--- src/rtl/mux_scan.sv ---
// mux_scan: N-channel registered mux with manual select and masked round-robin scan.
// Ports: clk/rst (sync, active-high); mode 0=manual (sel_in) 1=scan (en_mask, DWELL cycles per channel);
// din packs channel i at din[i*W +: W]; dout/sel_out/valid are registered together; wrap pulses when a scan advance wraps.
module mux_scan #(
  parameter int N = 4,
  parameter int W = 1,
  parameter int DWELL = 5,
  localparam int SW = $clog2(N),
  localparam int CW = DWELL > 1 ? $clog2(DWELL) : 1
) (
  input  logic           clk,
  input  logic           rst,
  input  logic           mode,
  input  logic [SW-1:0]  sel_in,
  input  logic [N-1:0]   en_mask,
  input  logic [N*W-1:0] din,
  output logic [W-1:0]   dout,
  output logic [SW-1:0]  sel_out,
  output logic           valid,
  output logic           wrap
);
  logic [W-1:0] ch [N];
  logic [SW-1:0] sel_q, sel_d, nxt;
  logic [W-1:0] dout_q, dout_d;
  logic valid_q, valid_d, wrap_q, wrap_d;
  logic [CW-1:0] cnt_q, cnt_d;
  logic [SW:0] s;
  logic any, adv, in_ok, scan;
  for (genvar i = 0; i < N; i++) begin : g_ch
    assign ch[i] = din[i*W +: W];
  end
  // Walk downward so the nearest enabled channel above sel_q (circularly) is the last write.
  always_comb begin
    nxt = sel_q;
    s = '0;
    for (int k = N; k >= 1; k--) begin
      s = {1'b0, sel_q} + (SW+1)'(k);
      s = s >= (SW+1)'(N) ? s - (SW+1)'(N) : s;
      if (en_mask[s[SW-1:0]]) nxt = s[SW-1:0];
    end
  end
  assign any = |en_mask;
  assign in_ok = {1'b0, sel_in} < (SW+1)'(N);
  assign scan = mode && any;
  // A disabled current channel forces an advance; coinciding with dwell expiry it is still one advance.
  assign adv = cnt_q == CW'(DWELL - 1) || !en_mask[sel_q];
  assign sel_d = !mode ? (in_ok ? sel_in : sel_q) : (scan && adv ? nxt : sel_q);
  assign valid_d = mode ? any : in_ok;
  assign dout_d = valid_d ? ch[sel_d] : '0;
  assign cnt_d = scan && !adv ? cnt_q + 1'b1 : '0;
  assign wrap_d = scan && adv && nxt <= sel_q;
  always_ff @(posedge clk) begin
    if (rst) begin
      sel_q <= '0;
      dout_q <= '0;
      valid_q <= 1'b0;
      wrap_q <= 1'b0;
      cnt_q <= '0;
    end else begin
      sel_q <= sel_d;
      dout_q <= dout_d;
      valid_q <= valid_d;
      wrap_q <= wrap_d;
      cnt_q <= cnt_d;
    end
  end
  assign dout = dout_q;
  assign sel_out = sel_q;
  assign valid = valid_q;
  assign wrap = wrap_q;
endmodule

--- config.mk ---
export PLATFORM = asap7
export DESIGN_NAME = mux_scan
export DESIGN_NICKNAME = d
export VERILOG_FILES = /design/src/rtl/mux_scan.sv
export SDC_FILE = /design/constraint.sdc
export NUM_CORES = 1
export LEC_CHECK = 0
export BUFFER_PORTS_ARGS = -buffer_cell BUFx2_ASAP7_75t_R
export CORE_MARGIN = 1.2
export CORE_UTILIZATION = 40
export CORNER = BC
export CTS_BUF_LIST = BUFx2_ASAP7_75t_R BUFx4_ASAP7_75t_R BUFx8_ASAP7_75t_R
export CTS_CLUSTER_DIAMETER = 25
export DETAILED_ROUTE_END_ITERATION = 7
export PLACE_DENSITY = 0.67
export SYNTH_ARGS = -nofsm -noshare
export SYNTH_HDL_FRONTEND = slang
export SYNTH_SLANG_ARGS = --single-unit
--- constraint.sdc ---
# times in ps, capacitances in fF
create_clock -name clk -period 230 [get_ports clk]
set_clock_uncertainty 20 [all_clocks]
set_input_delay 23 -clock clk [delete_from_list [all_inputs] [get_ports clk]]
set_output_delay 23 -clock clk [all_outputs]
set_load 5 [all_outputs]
==> results.py, run 1 <==
metrics = {
    "status": {
        "status": "completed",
    },
    "floorplan": {
        "die_area_sq_um": 53.2,
        "rows": 17,
        "ios": 18,
        "start_util": 0.435,
        "die_height_um": 7.30,
        "core_sq_um": 22.1,
        "die_x_um": 7.30,
    },
    "critical_path": {
        "max_stage_delay_ps": 39,
        "cpLargestDelayFamily": "simple AND/OR/NAND/NOR gates",
        "path_depth": 8,
        "rr_worst_depth": 8,
        "reg2reg_from": "sel_out[0]$_SDFF_PP0_",
        "critPathBufInv": 2,
        "ff2ff_setup_slack_ps": 5,
        "path_cells": "BUFx6f, INVx5, OR3x4, OA211x2, AO21x2, AND4x1, OR3x1, OAI21x1",
        "critPathMaxFanout": 7,
        "critPathKind": "reg2reg",
        "reg2reg_to": "dout$_SDFF_PP0_",
        "cp.required_ps": 228,
        "cp.arrival_ps": 223,
        "setup.worst_path.start_class": "flop",
        "cp-end-kind": "flop",
        "crit_slowest_cell": "DFFHQNx1",
    },
    "place": {
        "io_buffer_count": 17,
        "place_ws_ps": 2.31,
        "place_inst": 133,
        "hpwl_um": 149,
        "gp_congestion": 0.490,
    },
    "route": {
        "drc_errors": 0,
        "routed_wl_um": 175,
        "drt_iter0_drc": 15,
        "post_drt_wl_per_cell_um": 1.26,
        "postRouteAntennaNets": 0,
        "wl_m4_um": 16,
        "vias": 761,
        "wl_m3_um": 86,
        "drt-pass1-iter-count": 2,
        "wl_m2_um": 60,
        "via_per_inst": 5.47,
    },
    "clocking": {
        "postCtsSetupRepairBufs": 0,
        "tritoncts.num_buffers": 3,
        "clock_path_buffers": 2,
        "numClockSinks": 8,
        "clockRootBuffer": "BUFx2",
        "cts_max_level": 1,
        "clock_latency_ps": 27,
        "clk_pin_slew_ps": 11,
        "cts_tree": "done",
    },
    "power": {
        "pwr_density_cell_nw_per_um2": 12400,
        "p_sw_uw": 51.5,
        "switching_share": 0.332,
        "p_comb_frac": 0.401,
        "irDropWorstVdd_uv": 4130,
        "finalPower_uw": 155,
        "p_leak_uw": 0.00768,
        "clock_power_share": 0.220,
        "internal-power_uw": 104,
        "seqPwrFrac": 0.379,
    },
    "yosys": {
        "syn_nets": 93,
        "synthDistinctLibCells": 32,
        "yosysTopAreaCell": "DFFHQNx1",
        "synth-seq-cells": 8,
        "yosysMostFrequentCell": "INVx1",
        "yosys_warnings": 1,
        "ys_top_cells_by_count": "INVx1, DFFHQNx1, NAND2x1",
        "async_flop_share": 0,
        "ys_seq_area_frac": 0.243,
        "yosys.area.top_type_share": 0.243,
        "yosys-top-cells-area": "DFFHQNx1, NAND2x1, INVx1",
        "ys.flop_type": "DFFHQNx1",
        "netlist_area_sq_um": 9.59,
        "syn-mean-instance-area_sq_um": 0.120,
        "synthCells": 80,
    },
    "global_routing": {
        "gr-usage-all-layers": 0.0441,
        "overflow": 0,
        "grt_max_degree": 9,
        "grt_pass1_wl_um": 294,
        "grt_pass1_vias": 764,
    },
    "timing": {
        "maxSlewHeadroom": 0.873,
        "whs_ps": 2.75,
        "worst_pin_slew_ps": 40.6,
        "fmax_ghz": 4.45,
        "worst_slack_ps": 5.21,
        "finalHoldViolations": 0,
        "setup_violations": 0,
        "rsz0062_at_grt": "yes",
        "period_share": 0.977,
        "finalMaxSlewViolations": 0,
        "min_period_ps": 225,
    },
    "final_layout": {
        "diodes": 0,
        "nets": 120,
        "final_cell_count_no_fill": 139,
        "drive_above_1_share": 0.457,
        "utilization": 0.568,
        "area_growth_pct": 30.7,
    },
    "hold_path": {
        "hp-class": "in2reg",
        "hold_end": "sel_out[1]$_SDFF_PP0_",
        "min_from": "sel_in[1]",
        "holdPathStages": 4,
    },
    "run": {
        "cap_violations": 0,
    },
}
-- cell type report --
type	count	area, sq um
flip-flops and latches	8	2.33
clock buffers	3	0.219
multi-input cells	55	6.36
fillers	135	9.52
well taps	34	0.991
inverters	14	0.685
repair buffers	25	1.95
-- state kept, by name, summed over array words and instances, names as in the netlist --
register,cells
wrap,1
sel_out,2
valid,1
dout,1
cnt_q,3
-- routing by layer --
| layer | vias up | part of all wire | global-route usage |
|---|---|---|---|
| M7 | - | 0 | 0 |
| M4 | 11 | 0.091 | 0.0187 |
| M2 | 389 | 0.34 | 0.0774 |
| M6 | 0 | 0 | 0 |
| M5 | 0 | 0.063 | 0.0267 |
| M1 | 328 | - | - |
| M3 | 33 | 0.49 | 0.0933 |
-- cells in the final DEF (no fill, tap or decap) --
| cell | instances |
|---|---|
| OR4x1 | 2 |
| AND2x2 | 3 |
| AND4x1 | 2 |
| OA31x2 | 1 |
| INVx1 | 12 |
| AOI22x1 | 1 |
| OR5x1 | 1 |
| DFFHQNx1 | 8 |
| OA211x2 | 3 |
| AO21x1 | 3 |
| OR2x2 | 1 |
| AND2x4 | 2 |
| OAI21x1 | 4 |
| OR3x1 | 4 |
| INVx5 | 1 |
| AOI221x1 | 1 |
| XNOR2x2 | 1 |
| AO22x1 | 1 |
| AO21x2 | 1 |
| NAND2x2 | 1 |
| OR2x4 | 1 |
| AOI211x1 | 2 |
| NAND2x1 | 7 |
| INVx2 | 1 |
| BUFx2 | 23 |
| AND3x1 | 4 |
| BUFx6f | 1 |
| BUFx3 | 4 |
| AO31x2 | 1 |
| OR3x4 | 1 |
| NOR2x1 | 4 |
| OA221x2 | 1 |
| AND4x2 | 1 |
| NAND3x1 | 1 |
-- through the flow --
step | TNS [ps] | cell area [sq um]
floorplan | 0 | 9.62
detailed placement | 0 | 12.0
CTS | 0 | 12.4
global route | -0.193 | 12.5
finish | 0 | 12.5
global placement | 0 | 12.0
-- tightest hold or removal path, stage by stage --
cell	delay, ps
BUFx2	11
AOI22x1	6
AND2x4	14
NOR2x1	6
-- what timing repair did --
item,4_1_cts,5_1_grt
resized for setup,0,2
endpoints found under the setup margin,0,1
hold endpoints to repair,4,0
hold buffers,3,0
-- power by group through the flow --
| stage | Combinational [uW] | Clock [uW] | Sequential (uW) |
|---|---|---|---|
| after floorplan | 46.9 | 0 | 59.6 |
| after detailed placement | 60.3 | 0 | 60.2 |
| after CTS | 61.5 | 34.7 | 58.8 |
| after global routing | 65.2 | 36.6 | 59.0 |
| final | 62.2 | 34.1 | 58.8 |
| after global placement | 60.0 | 0 | 60.1 |
-- how the worst max path moves through the flow --
stage,endpoint,from
global placement,dout$_SDFF_PP0_,sel_out[0]$_SDFF_PP0_
floorplan,dout$_SDFF_PP0_,sel_out[0]$_SDFF_PP0_
detailed placement,dout$_SDFF_PP0_,sel_out[0]$_SDFF_PP0_
CTS,dout$_SDFF_PP0_,sel_out[0]$_SDFF_PP0_
global route,dout$_SDFF_PP0_,sel_out[0]$_SDFF_PP0_
finish,dout$_SDFF_PP0_,sel_out[0]$_SDFF_PP0_
-- kinds of logic after synthesis --
group / Yosys count / share of synthesized area
AO/OA/AOI/OAI: 19 / 0.281
XOR/XNOR: 1 / 0.0167
buffers and inverters: 17 / 0.106
flip-flops: 8 / 0.243
AND/OR/NAND/NOR: 35 / 0.353
Power figures use the tool's default switching activity.
==> run 2, diff against run 1 <==
--- a/config.mk
+++ b/config.mk
@@ -13,6 +13,7 @@
 export CTS_CLUSTER_DIAMETER = 25
 export DETAILED_ROUTE_END_ITERATION = 7
 export PLACE_DENSITY = 0.67
+export RECOVER_POWER = 25
 export SYNTH_ARGS = -nofsm -noshare
 export SYNTH_HDL_FRONTEND = slang
 export SYNTH_SLANG_ARGS = --single-unit
==> run 2 against run 1 <==
Net effect: combinational power is essentially flat; hold slack did not move; clock-buffer cell count unchanged; sequential power about the same; cell area is 0.12% lower; die area did not move; clock power about the same; core utilization fell by 0.066 points; register-to-register slack hardly changed; critical path type unchanged; critical endpoint unchanged; largest power group unchanged.
==> results.py, run 2 (same netlist as run 1, synthesis figures left out) <==
metrics = {
    "floorplan": {
        "ios": 18,
        "die_area_sq_um": 53.2,
        "die_height_um": 7.30,
        "core_sq_um": 22.1,
        "start_util": 0.435,
        "die_x_um": 7.30,
        "rows": 17,
    },
    "timing": {
        "finalHoldViolations": 0,
        "setup_violations": 0,
        "worst_pin_slew_ps": 40.6,
        "period_share": 0.977,
        "rsz0062_at_grt": "yes",
        "min_period_ps": 225,
        "fmax_ghz": 4.45,
        "maxSlewHeadroom": 0.873,
        "finalMaxSlewViolations": 0,
    },
    "final_layout": {
        "largest_reg_flops": 3,
        "nets": 120,
        "layout_common_cells": "BUFx2, INVx1, DFFHQNx1, NAND2x1",
        "fill_cells": 136,
        "final_cell_count_no_fill": 139,
        "diodes": 0,
        "drive_above_1_share": 0.457,
        "area_growth_pct": 30.5,
        "final_common_cell": "BUFx2",
        "largest_register": "cnt_q",
    },
    "status": {
        "status": "completed",
    },
    "critical_path": {
        "critPathBufInv": 2,
        "cp.required_ps": 228,
        "critPathKind": "reg2reg",
        "critPathMaxFanout": 7,
        "crit_slowest_cell": "DFFHQNx1",
        "max_stage_delay_ps": 39,
        "setup.worst_path.start_class": "flop",
        "cpLargestDelayFamily": "simple AND/OR/NAND/NOR gates",
        "cp-end-kind": "flop",
        "cp.arrival_ps": 223,
        "path_cells": "BUFx6f, INVx5, OR3x4, OA211x2, AO21x2, AND4x1, OR3x1, OAI21x1",
    },
    "global_routing": {
        "grt_max_degree": 9,
        "grt.m3_usage": 0.0933,
        "grt_pass1_vias": 764,
        "use_m2": 0.0774,
        "overflow": 0,
        "top_usage_layer": "M3",
        "gr-usage-m4": 0.0187,
        "grt_pass1_wl_um": 294,
        "gr-usage-all-layers": 0.0441,
    },
    "clocking": {
        "cts_max_level": 1,
        "postCtsSetupRepairBufs": 0,
        "clockRootBuffer": "BUFx2",
        "clock_latency_ps": 27,
        "numClockSinks": 8,
        "cts_tree": "done",
        "clock_path_buffers": 2,
        "tritoncts.num_buffers": 3,
        "clk_pin_slew_ps": 11,
    },
    "power": {
        "switching_share": 0.332,
        "finalPower_uw": 155,
        "p_sw_uw": 51.5,
        "internal-power_uw": 104,
        "pwr_density_cell_nw_per_um2": 12400,
        "p_comb_frac": 0.401,
        "irDropWorstVdd_uv": 4160,
        "seqPwrFrac": 0.379,
        "clock_power_share": 0.220,
        "p_leak_uw": 0.00763,
    },
    "place": {
        "io_buffer_count": 17,
        "hpwl_um": 149,
        "gp_congestion": 0.490,
        "place_inst": 133,
    },
    "route": {
        "drt-pass1-iter-count": 2,
        "drc_errors": 0,
        "drt_iter0_drc": 15,
        "postRouteAntennaNets": 0,
        "vias": 761,
        "post_drt_wl_per_cell_um": 1.26,
        "routed_wl_um": 175,
        "via_per_inst": 5.47,
    },
    "hold_path": {
        "hp-class": "in2reg",
    },
    "run": {
        "cap_violations": 0,
    },
}
==> run 2: cell types whose count changed in the layout (fill, tap and decap cells not counted) <==
cell / previous run / this run
BUFx2: 23 / 24
BUFx3: 4 / 3
==> run 2: power groups by stage <==
stage / Combinational [uW] / Sequential, uW / Clock [uW]
finish: 62.2 / 58.8 / 34.1
global route: 65.2 / 59.0 / 36.6
CTS: 61.5 / 58.8 / 34.7
detailed placement: 60.3 / 60.2 / 0
global placement: 60.0 / 60.1 / 0
floorplan: 46.9 / 59.6 / 0
==> run 2: final timing paths <==
| check | startpoint | end | slack [ps] | cells after the start |
|---|---|---|---|---|
| worst max register to register | sel_out[0]$_SDFF_PP0_ | dout$_SDFF_PP0_ | 5 | 8 |
| worst max-delay path | sel_out[0]$_SDFF_PP0_ | dout$_SDFF_PP0_ | 5 | 8 |
| worst min-delay path | sel_in[1] | sel_out[1]$_SDFF_PP0_ | 3 | 4 |
| worst min register to register | cnt_q[2]$_SDFF_PP0_ | cnt_q[2]$_SDFF_PP0_ | 30 | 2 |
==> run 2: what timing repair did <==
action                                  CTS  global route
endpoints found under the hold margin     4             0
hold buffers                              3             0
endpoints found under the setup margin    0             1
gates resized for setup                   0             2
==> run 2: area by class of cell <==
cell class,instances,area [sq um],area share
Tap cell,34,0.991,0.0792
Multi-Input combinational cell,55,6.36,0.508
Clock buffer,3,0.219,0.0175
Timing Repair Buffer,25,1.94,0.155
Inverter,14,0.685,0.0547
Sequential cell,8,2.33,0.186
==> run 2: layer usage <==
layer | up-vias | part of all wire | routed length, um
M5 | 0 | 0.063 | 11
M2 | 389 | 0.34 | 60
M7 | - | 0 | 0
M3 | 33 | 0.49 | 86
M6 | 0 | 0 | 0
M1 | 328 | - | -
M4 | 11 | 0.091 | 16
==> run 2: worst register-to-register path, delay by kind of cell (launching register included) <==
kind,cells,stage delay [ps]
AO/OA/AOI/OAI,3,63
buffers and inverters,2,26
flip-flops,1,39
AND/OR/NAND/NOR,3,67
==> run 2: stage by stage <==
step                      hold WS (ps)  cell area, sq um   util  setup WS, ps  setup TNS [ps]
after floorplan                 -0.655              9.62      -         0.966               0
after global placement            16.2              12.0  0.543          3.56               0
after detailed placement          16.8              12.0  0.543          2.31               0
after CTS                         2.23              12.4  0.563          3.93               0
after global routing              3.02              12.5  0.568        -0.193          -0.193
final                             2.75              12.5  0.568          5.21               0
==> run 3, diff against run 2 <==
--- a/config.mk
+++ b/config.mk
@@ -9,7 +9,7 @@
 export CORE_MARGIN = 1.2
 export CORE_UTILIZATION = 40
 export CORNER = BC
-export CTS_BUF_LIST = BUFx2_ASAP7_75t_R BUFx4_ASAP7_75t_R BUFx8_ASAP7_75t_R
+export CTS_BUF_LIST = BUFx8_ASAP7_75t_R
 export CTS_CLUSTER_DIAMETER = 25
 export DETAILED_ROUTE_END_ITERATION = 7
 export PLACE_DENSITY = 0.67
==> run 3 against run 2 <==
Net effect: via count grew 0.26%; cell area grew 3.0%; critical path depth unchanged; global-route usage is the same; setup slack better by 0.25 ps; hold slack worse by 1.7 ps; total power grew 28%; clock power up 130%; first-iteration DRC count fell by 93%; sequential share of layout area is 0.55 points lower; fmax rose by 0.11%; critical path type unchanged; highest routed layer unchanged.
==> results.py, run 3 (same netlist as run 1, synthesis figures left out) <==
metrics = {
    "critical_path": {
        "cp-end-kind": "flop",
        "reg2reg_from": "sel_out[0]$_SDFF_PP0_",
        "setup.worst_path.start_class": "flop",
        "cpLargestDelayFamily": "simple AND/OR/NAND/NOR gates",
        "ff2ff_setup_slack_ps": 5,
        "critPathBufInv": 2,
        "reg2reg_to": "dout$_SDFF_PP0_",
        "cp.required_ps": 231,
        "max_stage_delay_ps": 38,
        "crit_slowest_cell": "DFFHQNx1",
        "critPathKind": "reg2reg",
        "critPathMaxFanout": 7,
        "cp.arrival_ps": 226,
        "rr_worst_depth": 8,
        "path_cells": "BUFx6f, INVx5, OR3x4, OA211x2, AO21x2, AND4x1, OR3x1, OAI21x1",
    },
    "floorplan": {
        "core_sq_um": 22.1,
        "start_util": 0.435,
        "ios": 18,
        "die_x_um": 7.30,
        "die_area_sq_um": 53.2,
        "die_height_um": 7.30,
        "rows": 17,
    },
    "route": {
        "via_per_inst": 5.45,
        "postRouteAntennaNets": 0,
        "drc_errors": 0,
        "vias": 763,
        "routed_wl_um": 175,
        "post_drt_wl_per_cell_um": 1.25,
        "drt_iter0_drc": 1,
        "drt-pass1-iter-count": 2,
    },
    "timing": {
        "min_period_ps": 225,
        "finalMaxSlewViolations": 0,
        "setup_violations": 0,
        "worst_pin_slew_ps": 40.5,
        "maxSlewHeadroom": 0.874,
        "fmax_ghz": 4.45,
        "period_share": 0.976,
        "rsz0062_at_grt": "yes",
        "finalHoldViolations": 0,
    },
    "run": {
        "cap_violations": 0,
    },
    "power": {
        "p_leak_uw": 0.00801,
        "switching_share": 0.268,
        "clock_power_share": 0.387,
        "irDropWorstVdd_uv": 7480,
        "seqPwrFrac": 0.297,
        "p_comb_frac": 0.315,
        "pwr_density_cell_nw_per_um2": 15400,
        "internal-power_uw": 146,
        "p_sw_uw": 53.3,
    },
    "clocking": {
        "clock_latency_ps": 31,
        "cts_max_level": 1,
        "clock_path_buffers": 2,
        "clk_pin_slew_ps": 7,
        "postCtsSetupRepairBufs": 0,
        "numClockSinks": 8,
        "cts_tree": "done",
        "clockRootBuffer": "BUFx8",
        "tritoncts.num_buffers": 3,
    },
    "final_layout": {
        "final_common_cell": "BUFx2",
        "area_growth_pct": 34.5,
        "seqCellArea_sq_um": 2.33,
        "nets": 121,
        "largest_register": "cnt_q",
        "final_cell_count_no_fill": 140,
        "design_area_sq_um": 12.9,
        "fill_cells": 132,
        "drive_above_1_share": 0.462,
        "largest_reg_flops": 3,
        "diodes": 0,
        "layout_common_cells": "BUFx2, INVx1, DFFHQNx1, NAND2x1",
        "multiInputGateArea_sq_um": 6.36,
    },
    "hold_path": {
        "min_from": "din[0]",
        "hold_end": "dout$_SDFF_PP0_",
        "hp-class": "in2reg",
        "holdPathStages": 4,
    },
    "place": {
        "io_buffer_count": 17,
        "place_inst": 133,
        "gp_congestion": 0.490,
        "placed_area_sq_um": 12.0,
        "hpwl_um": 149,
    },
    "global_routing": {
        "overflow": 0,
        "gr-usage-all-layers": 0.0441,
        "grt_pass1_vias": 768,
        "grt_max_degree": 9,
        "grt_pass1_wl_um": 294,
    },
    "status": {
        "status": "completed",
    },
}
run 3: cell types whose count changed in the layout (fill, tap and decap cells not counted), sizes merged:
cell  delta
BUF      +1
run 3: layout make-up:
class	count	area share
inverter	14	0.0531
tap	34	0.0768
sequential	8	0.181
timing repair buffer	26	0.156
multi-input combinational	55	0.493
clock buffer	3	0.0407
run 3: repair_timing:
action,CTS,global route
hold endpoints to repair,5,0
hold buffers,4,0
endpoints found under the setup margin,0,1
resized for setup,0,2
run 3: routing by layer:
layer | GRT usage | wire (um)
M3 | 0.0933 | 86
M7 | 0 | 0
M2 | 0.0774 | 59
M4 | 0.0187 | 16
M6 | 0 | 0
M5 | 0.0267 | 11
run 3: how the worst max path moves through the flow:
| stage | start | to | cells past startpoint |
|---|---|---|---|
| after floorplan | sel_out[0]$_SDFF_PP0_ | dout$_SDFF_PP0_ | 8 |
| after global placement | sel_out[0]$_SDFF_PP0_ | dout$_SDFF_PP0_ | 8 |
| after detailed placement | sel_out[0]$_SDFF_PP0_ | dout$_SDFF_PP0_ | 8 |
| after CTS | sel_out[0]$_SDFF_PP0_ | dout$_SDFF_PP0_ | 8 |
| after global routing | sel_out[0]$_SDFF_PP0_ | dout$_SDFF_PP0_ | 8 |
| final | sel_out[0]$_SDFF_PP0_ | dout$_SDFF_PP0_ | 8 |
run 3: power by group through the flow:
stage          sequential [uW]  combinational (uW)  clock [uW]
3_5_place_dp              60.2                60.3           0
5_1_grt                   59.4                65.7        80.0
4_1_cts                   59.2                62.0        78.1
2_1_floorplan             59.6                46.9           0
6_report                  59.2                62.8        77.1
3_3_place_gp              60.1                60.0           0
run 3: worst reg2reg max path: stages (launching register included):
cell,delay (ps)
DFFHQNx1,38
BUFx6f,18
INVx5,8
OR3x4,31
OA211x2,32
AO21x2,25
AND4x1,14
OR3x1,22
OAI21x1,6
run 3: per-stage QoR:
stage               setup slack, ps   util  power, uW  hold slack [ps]  TNS, ps
floorplan                     0.966      -        106           -0.655        0
global placement               3.56  0.543        120             16.2        0
detailed placement             2.31  0.543        120             16.8        0
CTS                            3.86  0.580        199            0.586        0
global route                 -0.209  0.585        205             1.24   -0.209
finish                         5.46  0.585        199             1.02        0
